[src/rtl/sfp_link_sequencer_pkg.sv]
// sfp_seq_pkg: shared types and helpers for the SFP link sequencer.
//   lane_state_t : per-lane FSM state (2 bits, encoding visible on lane_state)
//   RETRY_W      : width of the per-lane saturating retry counter
//   max2/cnt_w   : helpers for sizing counters from cycle-count parameters
package sfp_seq_pkg;

  typedef enum logic [1:0] {
    ST_RESET     = 2'd0,
    ST_WAIT_DONE = 2'd1,
    ST_WAIT_LINK = 2'd2,
    ST_UP        = 2'd3
  } lane_state_t;

  localparam int unsigned RETRY_W = 8;

  function automatic int unsigned max2(input int unsigned a, input int unsigned b);
    return (a > b) ? a : b;
  endfunction

  // Width able to hold 0..n-1, never below 1 bit.
  function automatic int unsigned cnt_w(input int unsigned n);
    return (n > 1) ? $clog2(n) : 1;
  endfunction

endpackage

[src/rtl/sfp_link_sequencer_if.sv]
// sfp_link_sequencer_if: lane-side bundle of the SFP link sequencer.
//   force_restart   : per-lane single-cycle restart request (sysclk domain)
//   pcs_resetdone   : per-lane core reset-done (asynchronous)
//   pcs_link_status : per-lane core link status (asynchronous)
//   pcs_reset       : per-lane active-high core reset
//   link_up         : per-lane UP indication
//   lane_state      : lane i state in bits [2i+1:2i]
//   retry_count     : lane i retry count in bits [8i+7:8i]
//   sleds           : board status LEDs
// master = sequencer side, slave = lane/system side.
interface sfp_link_sequencer_if
  import sfp_seq_pkg::*;
#(
  parameter int unsigned SFP_COUNT = 2
) ();

  logic [SFP_COUNT-1:0]         force_restart;
  logic [SFP_COUNT-1:0]         pcs_resetdone;
  logic [SFP_COUNT-1:0]         pcs_link_status;
  logic [SFP_COUNT-1:0]         pcs_reset;
  logic [SFP_COUNT-1:0]         link_up;
  logic [2*SFP_COUNT-1:0]       lane_state;
  logic [RETRY_W*SFP_COUNT-1:0] retry_count;
  logic [3:0]                   sleds;

  modport master (
    input  force_restart, pcs_resetdone, pcs_link_status,
    output pcs_reset, link_up, lane_state, retry_count, sleds
  );

  modport slave (
    output force_restart, pcs_resetdone, pcs_link_status,
    input  pcs_reset, link_up, lane_state, retry_count, sleds
  );

endinterface

[src/rtl/sfp_lane_fsm.sv]
// sfp_lane_fsm: bring-up controller for one PCS/PMA lane.
//   clk, rst_n      : clock, asynchronous active-low reset
//   force_restart   : restart request, jumps to RESET without counting a retry
//   pcs_resetdone   : core reset-done (2-flop synchronized here)
//   pcs_link_status : core link status (2-flop synchronized here)
//   pcs_reset       : registered core reset, high in RESET
//   link_up         : registered, high in UP
//   lane_state      : current FSM state
//   retry_count     : saturating count of timeout / link-loss restarts
module sfp_lane_fsm
  import sfp_seq_pkg::*;
#(
  parameter int unsigned RESET_HOLD_CYC   = 16,
  parameter int unsigned DONE_TIMEOUT_CYC = 1_000_000,
  parameter int unsigned LINK_STABLE_CYC  = 100_000,
  parameter int unsigned LINK_TIMEOUT_CYC = 50_000_000
) (
  input  logic               clk,
  input  logic               rst_n,
  input  logic               force_restart,
  input  logic               pcs_resetdone,
  input  logic               pcs_link_status,
  output logic               pcs_reset,
  output logic               link_up,
  output lane_state_t        lane_state,
  output logic [RETRY_W-1:0] retry_count
);

  localparam int unsigned MAX_CYC = max2(max2(RESET_HOLD_CYC, DONE_TIMEOUT_CYC),
                                         max2(LINK_STABLE_CYC, LINK_TIMEOUT_CYC));
  localparam int unsigned CW = cnt_w(MAX_CYC);
  localparam int unsigned SW = cnt_w(LINK_STABLE_CYC);

  localparam logic [CW-1:0] HOLD_M1  = CW'(RESET_HOLD_CYC - 1);
  localparam logic [CW-1:0] DONE_M1  = CW'(DONE_TIMEOUT_CYC - 1);
  localparam logic [CW-1:0] LTO_M1   = CW'(LINK_TIMEOUT_CYC - 1);
  localparam logic [CW-1:0] DOWN_M1  = CW'(LINK_STABLE_CYC - 1);
  localparam logic [SW-1:0] STB_M1   = SW'(LINK_STABLE_CYC - 1);

  logic [1:0]    done_sync;
  logic [1:0]    link_sync;
  logic          done_s;
  logic          link_s;
  logic [CW-1:0] cnt;   // per-state counter: hold, timeouts, or link-low run in UP
  logic [SW-1:0] stab;  // consecutive link-high run in WAIT_LINK

  always_ff @(posedge clk or negedge rst_n) begin
    if (!rst_n) begin
      done_sync <= '0;
      link_sync <= '0;
    end else begin
      done_sync <= {done_sync[0], pcs_resetdone};
      link_sync <= {link_sync[0], pcs_link_status};
    end
  end

  assign done_s = done_sync[1];
  assign link_s = link_sync[1];

  always_ff @(posedge clk or negedge rst_n) begin
    if (!rst_n) begin
      lane_state  <= ST_RESET;
      cnt         <= '0;
      stab        <= '0;
      retry_count <= '0;
      pcs_reset   <= 1'b1;
      link_up     <= 1'b0;
    end else if (force_restart) begin
      lane_state <= ST_RESET;
      cnt        <= '0;
      stab       <= '0;
      pcs_reset  <= 1'b1;
      link_up    <= 1'b0;
    end else begin
      cnt <= cnt + 1'b1;
      unique case (lane_state)
        ST_RESET: begin
          if (cnt == HOLD_M1) begin
            lane_state <= ST_WAIT_DONE;
            cnt        <= '0;
            pcs_reset  <= 1'b0;
          end
        end
        ST_WAIT_DONE: begin
          if (done_s) begin
            lane_state <= ST_WAIT_LINK;
            cnt        <= '0;
            stab       <= '0;
          end else if (cnt == DONE_M1) begin
            lane_state <= ST_RESET;
            cnt        <= '0;
            pcs_reset  <= 1'b1;
            if (retry_count != '1) retry_count <= retry_count + 1'b1;
          end
        end
        ST_WAIT_LINK: begin
          stab <= link_s ? stab + 1'b1 : '0;
          // stability is tested first so it wins over a coincident timeout
          if (link_s && stab == STB_M1) begin
            lane_state <= ST_UP;
            cnt        <= '0;
            link_up    <= 1'b1;
          end else if (cnt == LTO_M1) begin
            lane_state <= ST_RESET;
            cnt        <= '0;
            stab       <= '0;
            pcs_reset  <= 1'b1;
            if (retry_count != '1) retry_count <= retry_count + 1'b1;
          end
        end
        ST_UP: begin
          cnt <= link_s ? '0 : cnt + 1'b1;
          if (!done_s || (!link_s && cnt == DOWN_M1)) begin
            lane_state <= ST_RESET;
            cnt        <= '0;
            stab       <= '0;
            pcs_reset  <= 1'b1;
            link_up    <= 1'b0;
            if (retry_count != '1) retry_count <= retry_count + 1'b1;
          end
        end
      endcase
    end
  end

endmodule

[src/rtl/sfp_link_sequencer.sv]
// sfp_link_sequencer: per-lane SFP PCS/PMA bring-up with status LEDs.
//   sysclk_100m : sole clock
//   sys_reset_n : asynchronous active-low reset
//   bus         : lane bundle (master side), see sfp_link_sequencer_if
// sleds[0] heartbeat, sleds[1] lane 0 up, sleds[2] lane 1 up, sleds[3] all up.
module sfp_link_sequencer
  import sfp_seq_pkg::*;
#(
  parameter int unsigned SFP_COUNT        = 2,
  parameter int unsigned RESET_HOLD_CYC   = 16,
  parameter int unsigned DONE_TIMEOUT_CYC = 1_000_000,
  parameter int unsigned LINK_STABLE_CYC  = 100_000,
  parameter int unsigned LINK_TIMEOUT_CYC = 50_000_000,
  parameter int unsigned HEARTBEAT_CYC    = 50_000_000
) (
  input  logic                 sysclk_100m,
  input  logic                 sys_reset_n,
  sfp_link_sequencer_if.master bus
);

  localparam int unsigned    HW    = cnt_w(HEARTBEAT_CYC);
  localparam logic [HW-1:0]  HB_M1 = HW'(HEARTBEAT_CYC - 1);

  logic [HW-1:0] hb_cnt;
  logic          hb;

  for (genvar i = 0; i < SFP_COUNT; i++) begin : g_lane
    lane_state_t st;

    sfp_lane_fsm #(
      .RESET_HOLD_CYC   (RESET_HOLD_CYC),
      .DONE_TIMEOUT_CYC (DONE_TIMEOUT_CYC),
      .LINK_STABLE_CYC  (LINK_STABLE_CYC),
      .LINK_TIMEOUT_CYC (LINK_TIMEOUT_CYC)
    ) u_lane (
      .clk             (sysclk_100m),
      .rst_n           (sys_reset_n),
      .force_restart   (bus.force_restart[i]),
      .pcs_resetdone   (bus.pcs_resetdone[i]),
      .pcs_link_status (bus.pcs_link_status[i]),
      .pcs_reset       (bus.pcs_reset[i]),
      .link_up         (bus.link_up[i]),
      .lane_state      (st),
      .retry_count     (bus.retry_count[RETRY_W*i +: RETRY_W])
    );

    assign bus.lane_state[2*i +: 2] = st;
  end

  always_ff @(posedge sysclk_100m or negedge sys_reset_n) begin
    if (!sys_reset_n) begin
      hb_cnt <= '0;
      hb     <= 1'b0;
    end else if (hb_cnt == HB_M1) begin
      hb_cnt <= '0;
      hb     <= ~hb;
    end else begin
      hb_cnt <= hb_cnt + 1'b1;
    end
  end

  assign bus.sleds[0] = hb;
  assign bus.sleds[1] = bus.link_up[0];
  assign bus.sleds[3] = &bus.link_up;

  if (SFP_COUNT > 1) begin : g_led2
    assign bus.sleds[2] = bus.link_up[1];
  end else begin : g_led2_off
    assign bus.sleds[2] = 1'b0;
  end

endmodule

[src/flat_wrapper.sv]
// flat-port wrapper written by rule: the top's interface ports become plain ports
module sfp_link_sequencer_flat import sfp_seq_pkg::*;
#(
  parameter int unsigned SFP_COUNT        = 2,
  parameter int unsigned RESET_HOLD_CYC   = 16,
  parameter int unsigned DONE_TIMEOUT_CYC = 1_000_000,
  parameter int unsigned LINK_STABLE_CYC  = 100_000,
  parameter int unsigned LINK_TIMEOUT_CYC = 50_000_000,
  parameter int unsigned HEARTBEAT_CYC    = 50_000_000
)
  (sysclk_100m, sys_reset_n, bus_force_restart, bus_pcs_resetdone, bus_pcs_link_status, bus_pcs_reset, bus_link_up, bus_lane_state, bus_retry_count, bus_sleds);
  sfp_link_sequencer_if #(.SFP_COUNT(SFP_COUNT)) bus_i ();
  input  logic sysclk_100m;
  input  logic sys_reset_n;
  input wire logic [$bits(bus_i.force_restart)-1:0] bus_force_restart;
  input wire logic [$bits(bus_i.pcs_resetdone)-1:0] bus_pcs_resetdone;
  input wire logic [$bits(bus_i.pcs_link_status)-1:0] bus_pcs_link_status;
  output wire logic [$bits(bus_i.pcs_reset)-1:0] bus_pcs_reset;
  output wire logic [$bits(bus_i.link_up)-1:0] bus_link_up;
  output wire logic [$bits(bus_i.lane_state)-1:0] bus_lane_state;
  output wire logic [$bits(bus_i.retry_count)-1:0] bus_retry_count;
  output wire logic [$bits(bus_i.sleds)-1:0] bus_sleds;
  assign bus_i.force_restart = bus_force_restart;
  assign bus_i.pcs_resetdone = bus_pcs_resetdone;
  assign bus_i.pcs_link_status = bus_pcs_link_status;
  assign bus_pcs_reset = bus_i.pcs_reset;
  assign bus_link_up = bus_i.link_up;
  assign bus_lane_state = bus_i.lane_state;
  assign bus_retry_count = bus_i.retry_count;
  assign bus_sleds = bus_i.sleds;
  sfp_link_sequencer #(.SFP_COUNT(SFP_COUNT), .RESET_HOLD_CYC(RESET_HOLD_CYC), .DONE_TIMEOUT_CYC(DONE_TIMEOUT_CYC), .LINK_STABLE_CYC(LINK_STABLE_CYC), .LINK_TIMEOUT_CYC(LINK_TIMEOUT_CYC), .HEARTBEAT_CYC(HEARTBEAT_CYC)) u_core (.sysclk_100m(sysclk_100m), .sys_reset_n(sys_reset_n), .bus(bus_i));
endmodule
[config.mk]
export PLATFORM = ihp-sg13g2
export DESIGN_NAME = sfp_link_sequencer_flat
export DESIGN_NICKNAME = d
export VERILOG_FILES = /design/src/rtl/sfp_link_sequencer_pkg.sv /design/src/rtl/sfp_link_sequencer_if.sv /design/src/rtl/sfp_lane_fsm.sv /design/src/rtl/sfp_link_sequencer.sv /design/src/flat_wrapper.sv
export SDC_FILE = /design/constraint.sdc
export NUM_CORES = 1
export LEC_CHECK = 0
export ABC_CLOCK_PERIOD_IN_PS = 1700
export BUFFER_PORTS_ARGS = -buffer_cell sg13g2_buf_4
export CORE_ASPECT_RATIO = 0.8
export CORE_MARGIN = 20
export CORE_UTILIZATION = 55
export CTS_BUF_LIST = sg13g2_buf_4
export DETAILED_ROUTE_END_ITERATION = 12
export PLACE_DENSITY = 0.75
export SLEW_MARGIN = 30
export SYNTH_ARGS = -nofsm -noshare
export SYNTH_HDL_FRONTEND = slang
export SYNTH_SLANG_ARGS = --single-unit
[constraint.sdc]
create_clock -name sysclk_100m -period 1.7 [get_ports sysclk_100m]
set_input_delay 0.425 -clock sysclk_100m [delete_from_list [all_inputs] [get_ports sysclk_100m]]
set_output_delay 0.425 -clock sysclk_100m [all_outputs]
set_load 0.03 [all_outputs]
[ihp-sg13g2_excerpts/config.mk]
# Some lines of ihp-sg13g2/config.mk
# The design's config.mk overrides what is set with ?=.
export DONT_USE_CELLS += \
sg13g2_lgcp_1 \
sg13g2_sighold \
sg13g2_slgcp_1 \
sg13g2_dfrbp_2
export CORE_MARGIN ?= 17.5
export PLACE_DENSITY ?= 0.65
export MIN_ROUTING_LAYER    ?= Metal2
export MAX_ROUTING_LAYER    ?= Metal5
[ihp-sg13g2_excerpts/tech.lef]
# Some lines of ihp-sg13g2/lef/sg13g2_tech.lef
LAYER Metal1
  TYPE ROUTING ;
  DIRECTION HORIZONTAL ;
  PITCH 0.42 ;
  WIDTH 0.16 ;
END Metal1
LAYER Metal2
  TYPE ROUTING ;
  DIRECTION VERTICAL ;
  PITCH 0.48 ;
  WIDTH 0.20 ;
END Metal2
LAYER Metal3
  TYPE ROUTING ;
  DIRECTION HORIZONTAL ;
  PITCH 0.42 ;
  WIDTH 0.20 ;
END Metal3
LAYER Metal4
  TYPE ROUTING ;
  DIRECTION VERTICAL ;
  PITCH 0.48 ;
  WIDTH 0.20 ;
END Metal4
LAYER Metal5
  TYPE ROUTING ;
  DIRECTION HORIZONTAL ;
  PITCH 0.42 ;
  WIDTH 0.20 ;
END Metal5
# Some lines of ihp-sg13g2/lef/sg13g2_stdcell.lef
SITE CoreSite
  CLASS CORE ;
  SIZE 0.48 BY 3.78 ;
END CoreSite
[ihp-sg13g2_excerpts/setRC.tcl]
# Some lines of ihp-sg13g2/setRC.tcl
# Resistance in kohm and capacitance in pF, per um of wire. Final timing uses extracted values instead.
set_layer_rc -layer Metal2 -resistance 2.53519E-03 -capacitance 1.69121E-04
set_layer_rc -layer Metal3 -resistance 1.54329E-03 -capacitance 1.82832E-04
set_layer_rc -layer Metal4 -resistance 6.31424E-04 -capacitance 1.66454E-04
set_layer_rc -layer Metal5 -resistance 6.84051E-04 -capacitance 8.57431E-05
set_wire_rc -signal -resistance 2.07259E-03 -capacitance 1.73072E-04
set_wire_rc -clock -resistance 2.48603E-03 -capacitance 1.44812E-04
[ihp-sg13g2_excerpts/cells.lib]
/* An excerpt, not the whole library; the values are those that the flow read. It holds, for a
   selection of cell families, the type with the most total area after synthesis. Some cells of the
   worst setup path after layout are included. Delay tables are given for some arcs of that path,
   cut to the rows and columns near its slews and loads. Where several tables fit an arc's edges,
   the slowest sets its delay; tables that set no delay on this path are left out. Further tables
   are examples, with their first few index points only. Other cells, attributes and tables are
   omitted. */
/* ihp-sg13g2/lib/sg13g2_stdcell_typ_1p20V_25C.lib */
library (sg13g2_stdcell_typ_1p20V_25C) {
  delay_model : table_lookup;
  capacitive_load_unit (1,pf);
  leakage_power_unit : "1pW";
  time_unit : "1ns";
  voltage_unit : "1V";
  input_threshold_pct_fall : 50;
  input_threshold_pct_rise : 50;
  nom_temperature : 25;
  nom_voltage : 1.2;
  output_threshold_pct_fall : 50;
  output_threshold_pct_rise : 50;
  slew_lower_threshold_pct_fall : 20;
  slew_lower_threshold_pct_rise : 20;
  slew_upper_threshold_pct_fall : 80;
  slew_upper_threshold_pct_rise : 80;
  operating_conditions (sg13g2_stdcell_typ_1p20V_25C) {
    process : 1;
    temperature : 25;
    voltage : 1.2;
  }
  lu_table_template (TIMING_DELAY_7x7ds1) {
    variable_1 : input_net_transition;
    variable_2 : total_output_net_capacitance;
  }
  power_lut_template (passive_POWER_7x1ds1) {
    variable_1 : input_transition_time;
  }
  cell (sg13g2_buf_2) {
    area : 9.072;
    pin (X) {
      direction : "output";
      function : "A";
      max_capacitance : 0.6;
      timing () {
        related_pin : "A";
        timing_sense : positive_unate;
        timing_type : combinational;
        cell_rise (TIMING_DELAY_7x7ds1) {
          index_1 ("0.0966, 0.174, 0.3294");
          index_2 ("0.001, 0.0468");
          values ( \
            "0.0935084, 0.164723", \
            "0.117733, 0.190429", \
            "0.152792, 0.229717" \
          );
        }
      }
    }
    pin (A) {
      direction : "input";
      capacitance : 0.00261926;
    }
  }
  cell (sg13g2_dfrbpq_1) {
    area : 48.9888;
    cell_leakage_power : 510.516;
    pin (Q) {
      direction : "output";
      function : "IQ";
      max_capacitance : 0.3;
      timing () {
        related_pin : "CLK";
        timing_sense : non_unate;
        timing_type : rising_edge;
        cell_fall (TIMING_DELAY_7x7ds1) {
          index_1 ("0.0186, 0.0966");
          index_2 ("0.001, 0.0234, 0.039");
          values ( \
            "0.154285, 0.209118, 0.243731", \
            "0.191894, 0.246853, 0.281603" \
          );
        }
      }
    }
    pin (CLK) {
      direction : "input";
      capacitance : 0.00276968;
      internal_power () {
        rise_power (passive_POWER_7x1ds1) {
          index_1 ("0.0186, 0.0966, 0.174");
          values ( \
            "0.0110468, 0.0106605, 0.0106869" \
          );
        }
      }
    }
    pin (D) {
      direction : "input";
      capacitance : 0.00141962;
    }
    pin (RESET_B) {
      direction : "input";
      capacitance : 0.00508666;
    }
    ff (IQ,IQN) {
      clear : "RESET_B'";
      clocked_on : "CLK";
      next_state : "D";
    }
  }
  cell (sg13g2_nand4_1) {
    area : 10.8864;
    cell_leakage_power : 91.5718;
    pin (Y) {
      direction : "output";
      function : "!(A*B*C*D)";
      max_capacitance : 0.3;
      timing () {
        related_pin : "A";
        timing_sense : negative_unate;
        timing_type : combinational;
        cell_fall (TIMING_DELAY_7x7ds1) {
          index_1 ("0.0966, 0.174");
          index_2 ("0.001, 0.0234");
          values ( \
            "0.0832838, 0.269501", \
            "0.101703, 0.302745" \
          );
        }
      }
    }
    pin (A) {
      direction : "input";
      capacitance : 0.00287103;
    }
    pin (B) {
      direction : "input";
      capacitance : 0.00301034;
    }
    pin (C) {
      direction : "input";
      capacitance : 0.00302907;
    }
    pin (D) {
      direction : "input";
      capacitance : 0.00299934;
    }
  }
  cell (sg13g2_nor2_1) {
    area : 7.2576;
    cell_leakage_power : 82.9235;
    pin (Y) {
      direction : "output";
      function : "!(A+B)";
      max_capacitance : 0.3;
    }
    pin (A) {
      direction : "input";
      capacitance : 0.00304068;
    }
    pin (B) {
      direction : "input";
      capacitance : 0.00291906;
    }
  }
  cell (sg13g2_nor4_2) {
    area : 21.7728;
    pin (Y) {
      direction : "output";
      function : "!(A+B+C+D)";
      max_capacitance : 0.6;
      timing () {
        related_pin : "D";
        timing_sense : negative_unate;
        timing_type : combinational;
        cell_rise (TIMING_DELAY_7x7ds1) {
          index_1 ("0.0186, 0.0966, 0.174");
          index_2 ("0.001, 0.0468");
          values ( \
            "0.0622659, 0.339914", \
            "0.0865372, 0.365531", \
            "0.10441, 0.392836" \
          );
        }
      }
    }
    pin (A) {
      direction : "input";
      capacitance : 0.00575888;
    }
    pin (B) {
      direction : "input";
      capacitance : 0.00571716;
    }
    pin (C) {
      direction : "input";
      capacitance : 0.00567206;
    }
    pin (D) {
      direction : "input";
      capacitance : 0.00553397;
    }
  }
  cell (sg13g2_o21ai_1) {
    area : 9.072;
    pin (Y) {
      direction : "output";
      function : "!((A1+A2)*B1)";
      max_capacitance : 0.3;
      timing () {
        related_pin : "B1";
        timing_sense : negative_unate;
        timing_type : combinational;
        when : "(!A1 * A2)";
        cell_fall (TIMING_DELAY_7x7ds1) {
          index_1 ("0.0186, 0.0966");
          index_2 ("0.001, 0.0234");
          values ( \
            "0.0305325, 0.125421", \
            "0.0513187, 0.164905" \
          );
        }
      }
    }
    pin (A1) {
      direction : "input";
      capacitance : 0.00337155;
    }
    pin (A2) {
      direction : "input";
      capacitance : 0.0033406;
    }
    pin (B1) {
      direction : "input";
      capacitance : 0.00320963;
    }
  }
  cell (sg13g2_xnor2_1) {
    area : 14.5152;
    cell_leakage_power : 194.767;
    pin (Y) {
      direction : "output";
      function : "!(A^B)";
      max_capacitance : 0.3;
    }
    pin (A) {
      direction : "input";
      capacitance : 0.00562179;
    }
    pin (B) {
      direction : "input";
      capacitance : 0.00508831;
    }
  }
}
# == The excerpt's cells in the synthesized netlist ==
# synth_cell_usage
cell,n,area_um2
dfrbpq_1,145,7103.4
xnor2_1,47,682.2
nor2_1,83,602.4
nand4_1,49,533.4
o21ai_1,42,381.0
nor4_2,9,196.0
buf_2,19,172.4
types not in the excerpt (27),528,5199.4
total,922,14870.1

# == Worst setup path after layout, arc by arc ==
# With extracted wires. A load is pins plus wire; the timer also models wire resistance, so a delay can differ from the table's value at that load.
# layout_path_start
path_kind,register -> register
launch_clock_arrival_ns,0.3765
# layout_arcs
cell,pins,edges,wire_delay_in_ns,input_transition_ns,load_pF,arc_delay_ns,t_out_ns
dfrbpq_1,CLK->Q,rise->fall,0.0000,0.0399,0.0315,0.2371,0.6136
nor4_2,A->Y,fall->rise,0.0004,0.1019,0.0107,0.1961,0.8102
nand4_1,A->Y,rise->fall,0.0001,0.1528,0.0144,0.2144,1.0246
buf_1,A->X,fall->fall,0.0002,0.1983,0.0075,0.1268,1.1515
nor4_2,D->Y,fall->rise,0.0001,0.0377,0.0162,0.1605,1.3121
buf_2,A->X,rise->rise,0.0004,0.2072,0.0242,0.1623,1.4747
buf_1,A->X,rise->rise,0.0002,0.0638,0.0245,0.1379,1.6128
nor3_1,B->Y,rise->fall,0.0006,0.1063,0.0079,0.0792,1.6926
o21ai_1,A2->Y,fall->rise,0.0001,0.0545,0.0047,0.0983,1.7910
o21ai_1,B1->Y,rise->fall,0.0000,0.0891,0.0024,0.0564,1.8475
# layout_path_end
arrival_time_ns,1.8475
required_ns,1.9552
slack_ns,0.1078

==> out/results.ini <==
[global_route]
track_usage = 0.08189
grt_first_pass_wirelength_um = 41400
grt_overflow = 0
grt_pass1_vias = 6760
grt_max_degree = 17
antenna_found_initial = 0

[pwr]
power_mw = 7.333
p_per_area_nw_per_um2 = 454.2
ir_drop_uv = 14030
p_leak_nw = 709.9

[cts]
clkTransAtPathRegs_ps = 40
cts-htree-levels = 5
cts_tree = done
insertion_delay_ps = 380
root_buffer = buf_4
cts-buffers-inserted = 49
cts.sinks = 145
clk_path_buf_depth = 3

[timing]
hold_viol = 0
tns_ps = 0
fin_crit_ps = 1592
fin_ws_ps = 107.7
max_freq_ghz = 0.6280
tightest_slew_ps = 332.5
setup_viol = 0
fin_crit_sh = 0.9366
relSlewSlack = 0.8674
drv_fanout = 1
slew_violations = 0
clock_skew_ps = 12.12

[synth]
syn-cell-area_um2 = 14870
yosys_warnings = 1
synth-seq-cells = 145
synthCells = 922
yosysSeqAreaShare = 0.4777
syn_nets = 930
synth.avg_cell_area_um2 = 16.13
ys.flop_type = dfrbpq_1
yosys.cell_types.count = 34

[final_layout]
area_delta_synth_final_pct = 8.565
fin_area_um2 = 16140
nets = 1037
final_cells = 1042
final_layout_size_suffix_gt1_frac = 0.1190
diodes = 0

[critical_path]
worstPathRequired_ps = 1960
path_buf_inv = 3
crit_path_cell_trace = nor4_2, nand4_1, buf_1, nor4_2, buf_2, buf_1, nor3_1, o21ai_1, o21ai_1
slowest_stage = dfrbpq_1
crit_arrival_ps = 1850
reg2reg_slack_ps = 110
reg2reg_to = u_core.g_lane[0].u_lane.stab[1]
max_stage_delay_ps = 240
r2r-start = u_core.g_lane[0].u_lane.cnt[10]
critPathKind = reg2reg
path_max_fanout = 6
cp-start-kind = flop
cpLargestDelayFamily = simple AND/OR/NAND/NOR gates
worstRegToRegCells = 9
critPathCaptureType = flop

[placed_design]
post-place-ws_ps = -2.279
place.gp.congestion = 0.4873
dpl_cell_area_um2 = 15240
portBuffers = 35
placed_cells = 970
hpwl_um = 18780

[detailed_routing]
drc = 0
wl_um = 25480
viasPerCell = 6.490
firstDrtPassIters = 4
ant_nets = 0
post_drt_wl_per_cell_um = 24.45
drt_iter0_drc = 344
route.vias.total = 6763

[run]
cap_violations = 0

[floorplan]
die_w_um = 223.8
initial_core_util = 0.5646
ios = 36
die_h_um = 187.1
tap_cells = 0
coreArea_um2 = 26340
placementRows = 38
dieArea_um2 = 41870

[min_path]
worstHoldStart = bus_pcs_resetdone[1]
hold_depth = 1
min_path_type = in2reg
min_to = u_core.g_lane[1].u_lane.done_sync[0]

[run_status]
outcome = complete, but fails checks
violations = max-fanout violations

-- logic make-up (layout without fill, tap and decap cells) --
family / after synthesis / count (layout) / share of synthesized area
AND/OR/NAND/NOR: 454 / 454 / 0.2906
flip-flops: 145 / 145 / 0.4777
buffers and inverters: 134 / 254 / 0.07516
AO/OA/AOI/OAI: 99 / 99 / 0.06767
XOR/XNOR: 86 / 86 / 0.08395
multiplexers: 4 / 4 / 0.004881
-- worst reg2reg max path: cells and delay by family, from the launching register on --
kind	cells	stage delay (ps)
and+or+nand+nor	4	650
AOI/OAI and AO/OA	2	160
buffers and inverters	3	430
DFF	1	240
-- layout by cell type (no fill, tap or decap), types with 18 or more instances in the layout --
cell type | synthesis | layout
dfrbpq_1 | 145 | 145
nand3_1 | 44 | 44
buf_1 | 41 | 84
a22oi_1 | 18 | 18
o21ai_1 | 42 | 42
nor4_1 | 29 | 26
buf_4 | 13 | 84
and2_1 | 31 | 31
nand2_1 | 69 | 69
nand4_1 | 49 | 49
xor2_1 | 39 | 39
xnor2_1 | 47 | 47
nor3_1 | 60 | 60
nor2_1 | 83 | 83
inv_1 | 54 | 69
a21oi_1 | 22 | 22
-- how the worst max path moves through the flow --
| stage | from | endpoint | slack [ps] | depth (start not counted) |
|---|---|---|---|---|
| 2_1_floorplan | u_core.g_lane[0].u_lane.cnt[0] | u_core.g_lane[0].u_lane.retry_count[6] | 210 | 8 |
| 3_3_place_gp | u_core.g_lane[1].u_lane.cnt[22] | u_core.g_lane[1].u_lane.cnt[12] | 60 | 7 |
| 3_5_place_dp | u_core.g_lane[1].u_lane.cnt[22] | u_core.g_lane[1].u_lane.cnt[25] | -2 | 7 |
| 4_1_cts | u_core.g_lane[0].u_lane.cnt[10] | u_core.g_lane[0].u_lane.retry_count[0] | 50 | 7 |
| 5_1_grt | u_core.g_lane[0].u_lane.cnt[0] | u_core.g_lane[0].u_lane.retry_count[2] | -30 | 8 |
| 6_report | u_core.g_lane[0].u_lane.cnt[10] | u_core.g_lane[0].u_lane.stab[1] | 110 | 9 |
-- repair_timing --
item                       CTS  global route
hold buffers                 0             0
setup endpoints to repair    2            42
setup buffers                2             6
gates resized for setup      1             9
pin swaps                    1             6
-- metrics by stage --
stage          hold WS, ps    util
3_5_place_dp         186.2  0.5787
3_3_place_gp         184.9  0.5787
6_report             131.4  0.6130
4_1_cts              108.5  0.6099
2_1_floorplan        183.6       -
5_1_grt              82.24  0.6130
-- state kept, by name, summed over array words and instances, names as in the netlist --
signal                            flops
u_core.g_lane.u_lane.link_up          2
u_core.g_lane.u_lane.done_sync        4
u_core.g_lane.u_lane.stab            34
u_core.g_lane.u_lane.pcs_reset        2
u_core.g_lane.u_lane.lane_state       4
u_core.hb                             1
u_core.hb_cnt                        26
u_core.g_lane.u_lane.cnt             52
u_core.g_lane.u_lane.retry_count     16
u_core.g_lane.u_lane.link_sync        4
-- final cells by class --
| cell class | count | area [µm²] |
|---|---|---|
| Multi-Input combinational cell | 643 | 6682 |
| Fill cell | 1370 | 10190 |
| Clock buffer | 49 | 711.2 |
| Sequential cell | 145 | 7103 |
| Timing Repair Buffer | 136 | 1272 |
| Inverter | 54 | 293.9 |
| Clock inverter | 15 | 81.65 |
-- synth_stat cells (7+ instances only) --
cell      count  share of area
buf_4        13          0.013
and2_1       31          0.019
nor4_1       29          0.021
a21o_1        9         0.0077
nor2b_1      17          0.010
buf_2        19          0.012
nand4_1      49          0.036
or4_1         7         0.0068
a22oi_1      18          0.013
nor4_2        9          0.013
a21oi_1      22          0.013
nor3_1       60          0.037
dfrbpq_1    145           0.48
nand2_1      69          0.034
inv_1        54          0.020
buf_8         7          0.011
and3_1       10         0.0085
and4_1       17          0.017
xor2_1       39          0.038
or2_1        10         0.0061
nand3_1      44          0.027
o21ai_1      42          0.026
nor2_1       83          0.041
buf_1        41          0.020
xnor2_1      47          0.046
-- report_power, final --
part	internal (mW)	total [mW]	switching, mW
clock network	1.08	2.00	0.924
registers	4.74	4.84	0.101
logic	0.196	0.489	0.293
-- metal layers --
layer / GRT usage / part of all wire / up-vias / wire, µm
Metal2: 0.1977 / 0.51 / 3143 / 13010
Metal4: 0 / 0.021 / 3 / 547
Metal1: - / - / 3503 / -
Metal3: 0.1375 / 0.47 / 114 / 11890
Metal5: 0 / 0.0011 / - / 29
Power figures use the tool's default switching activity.
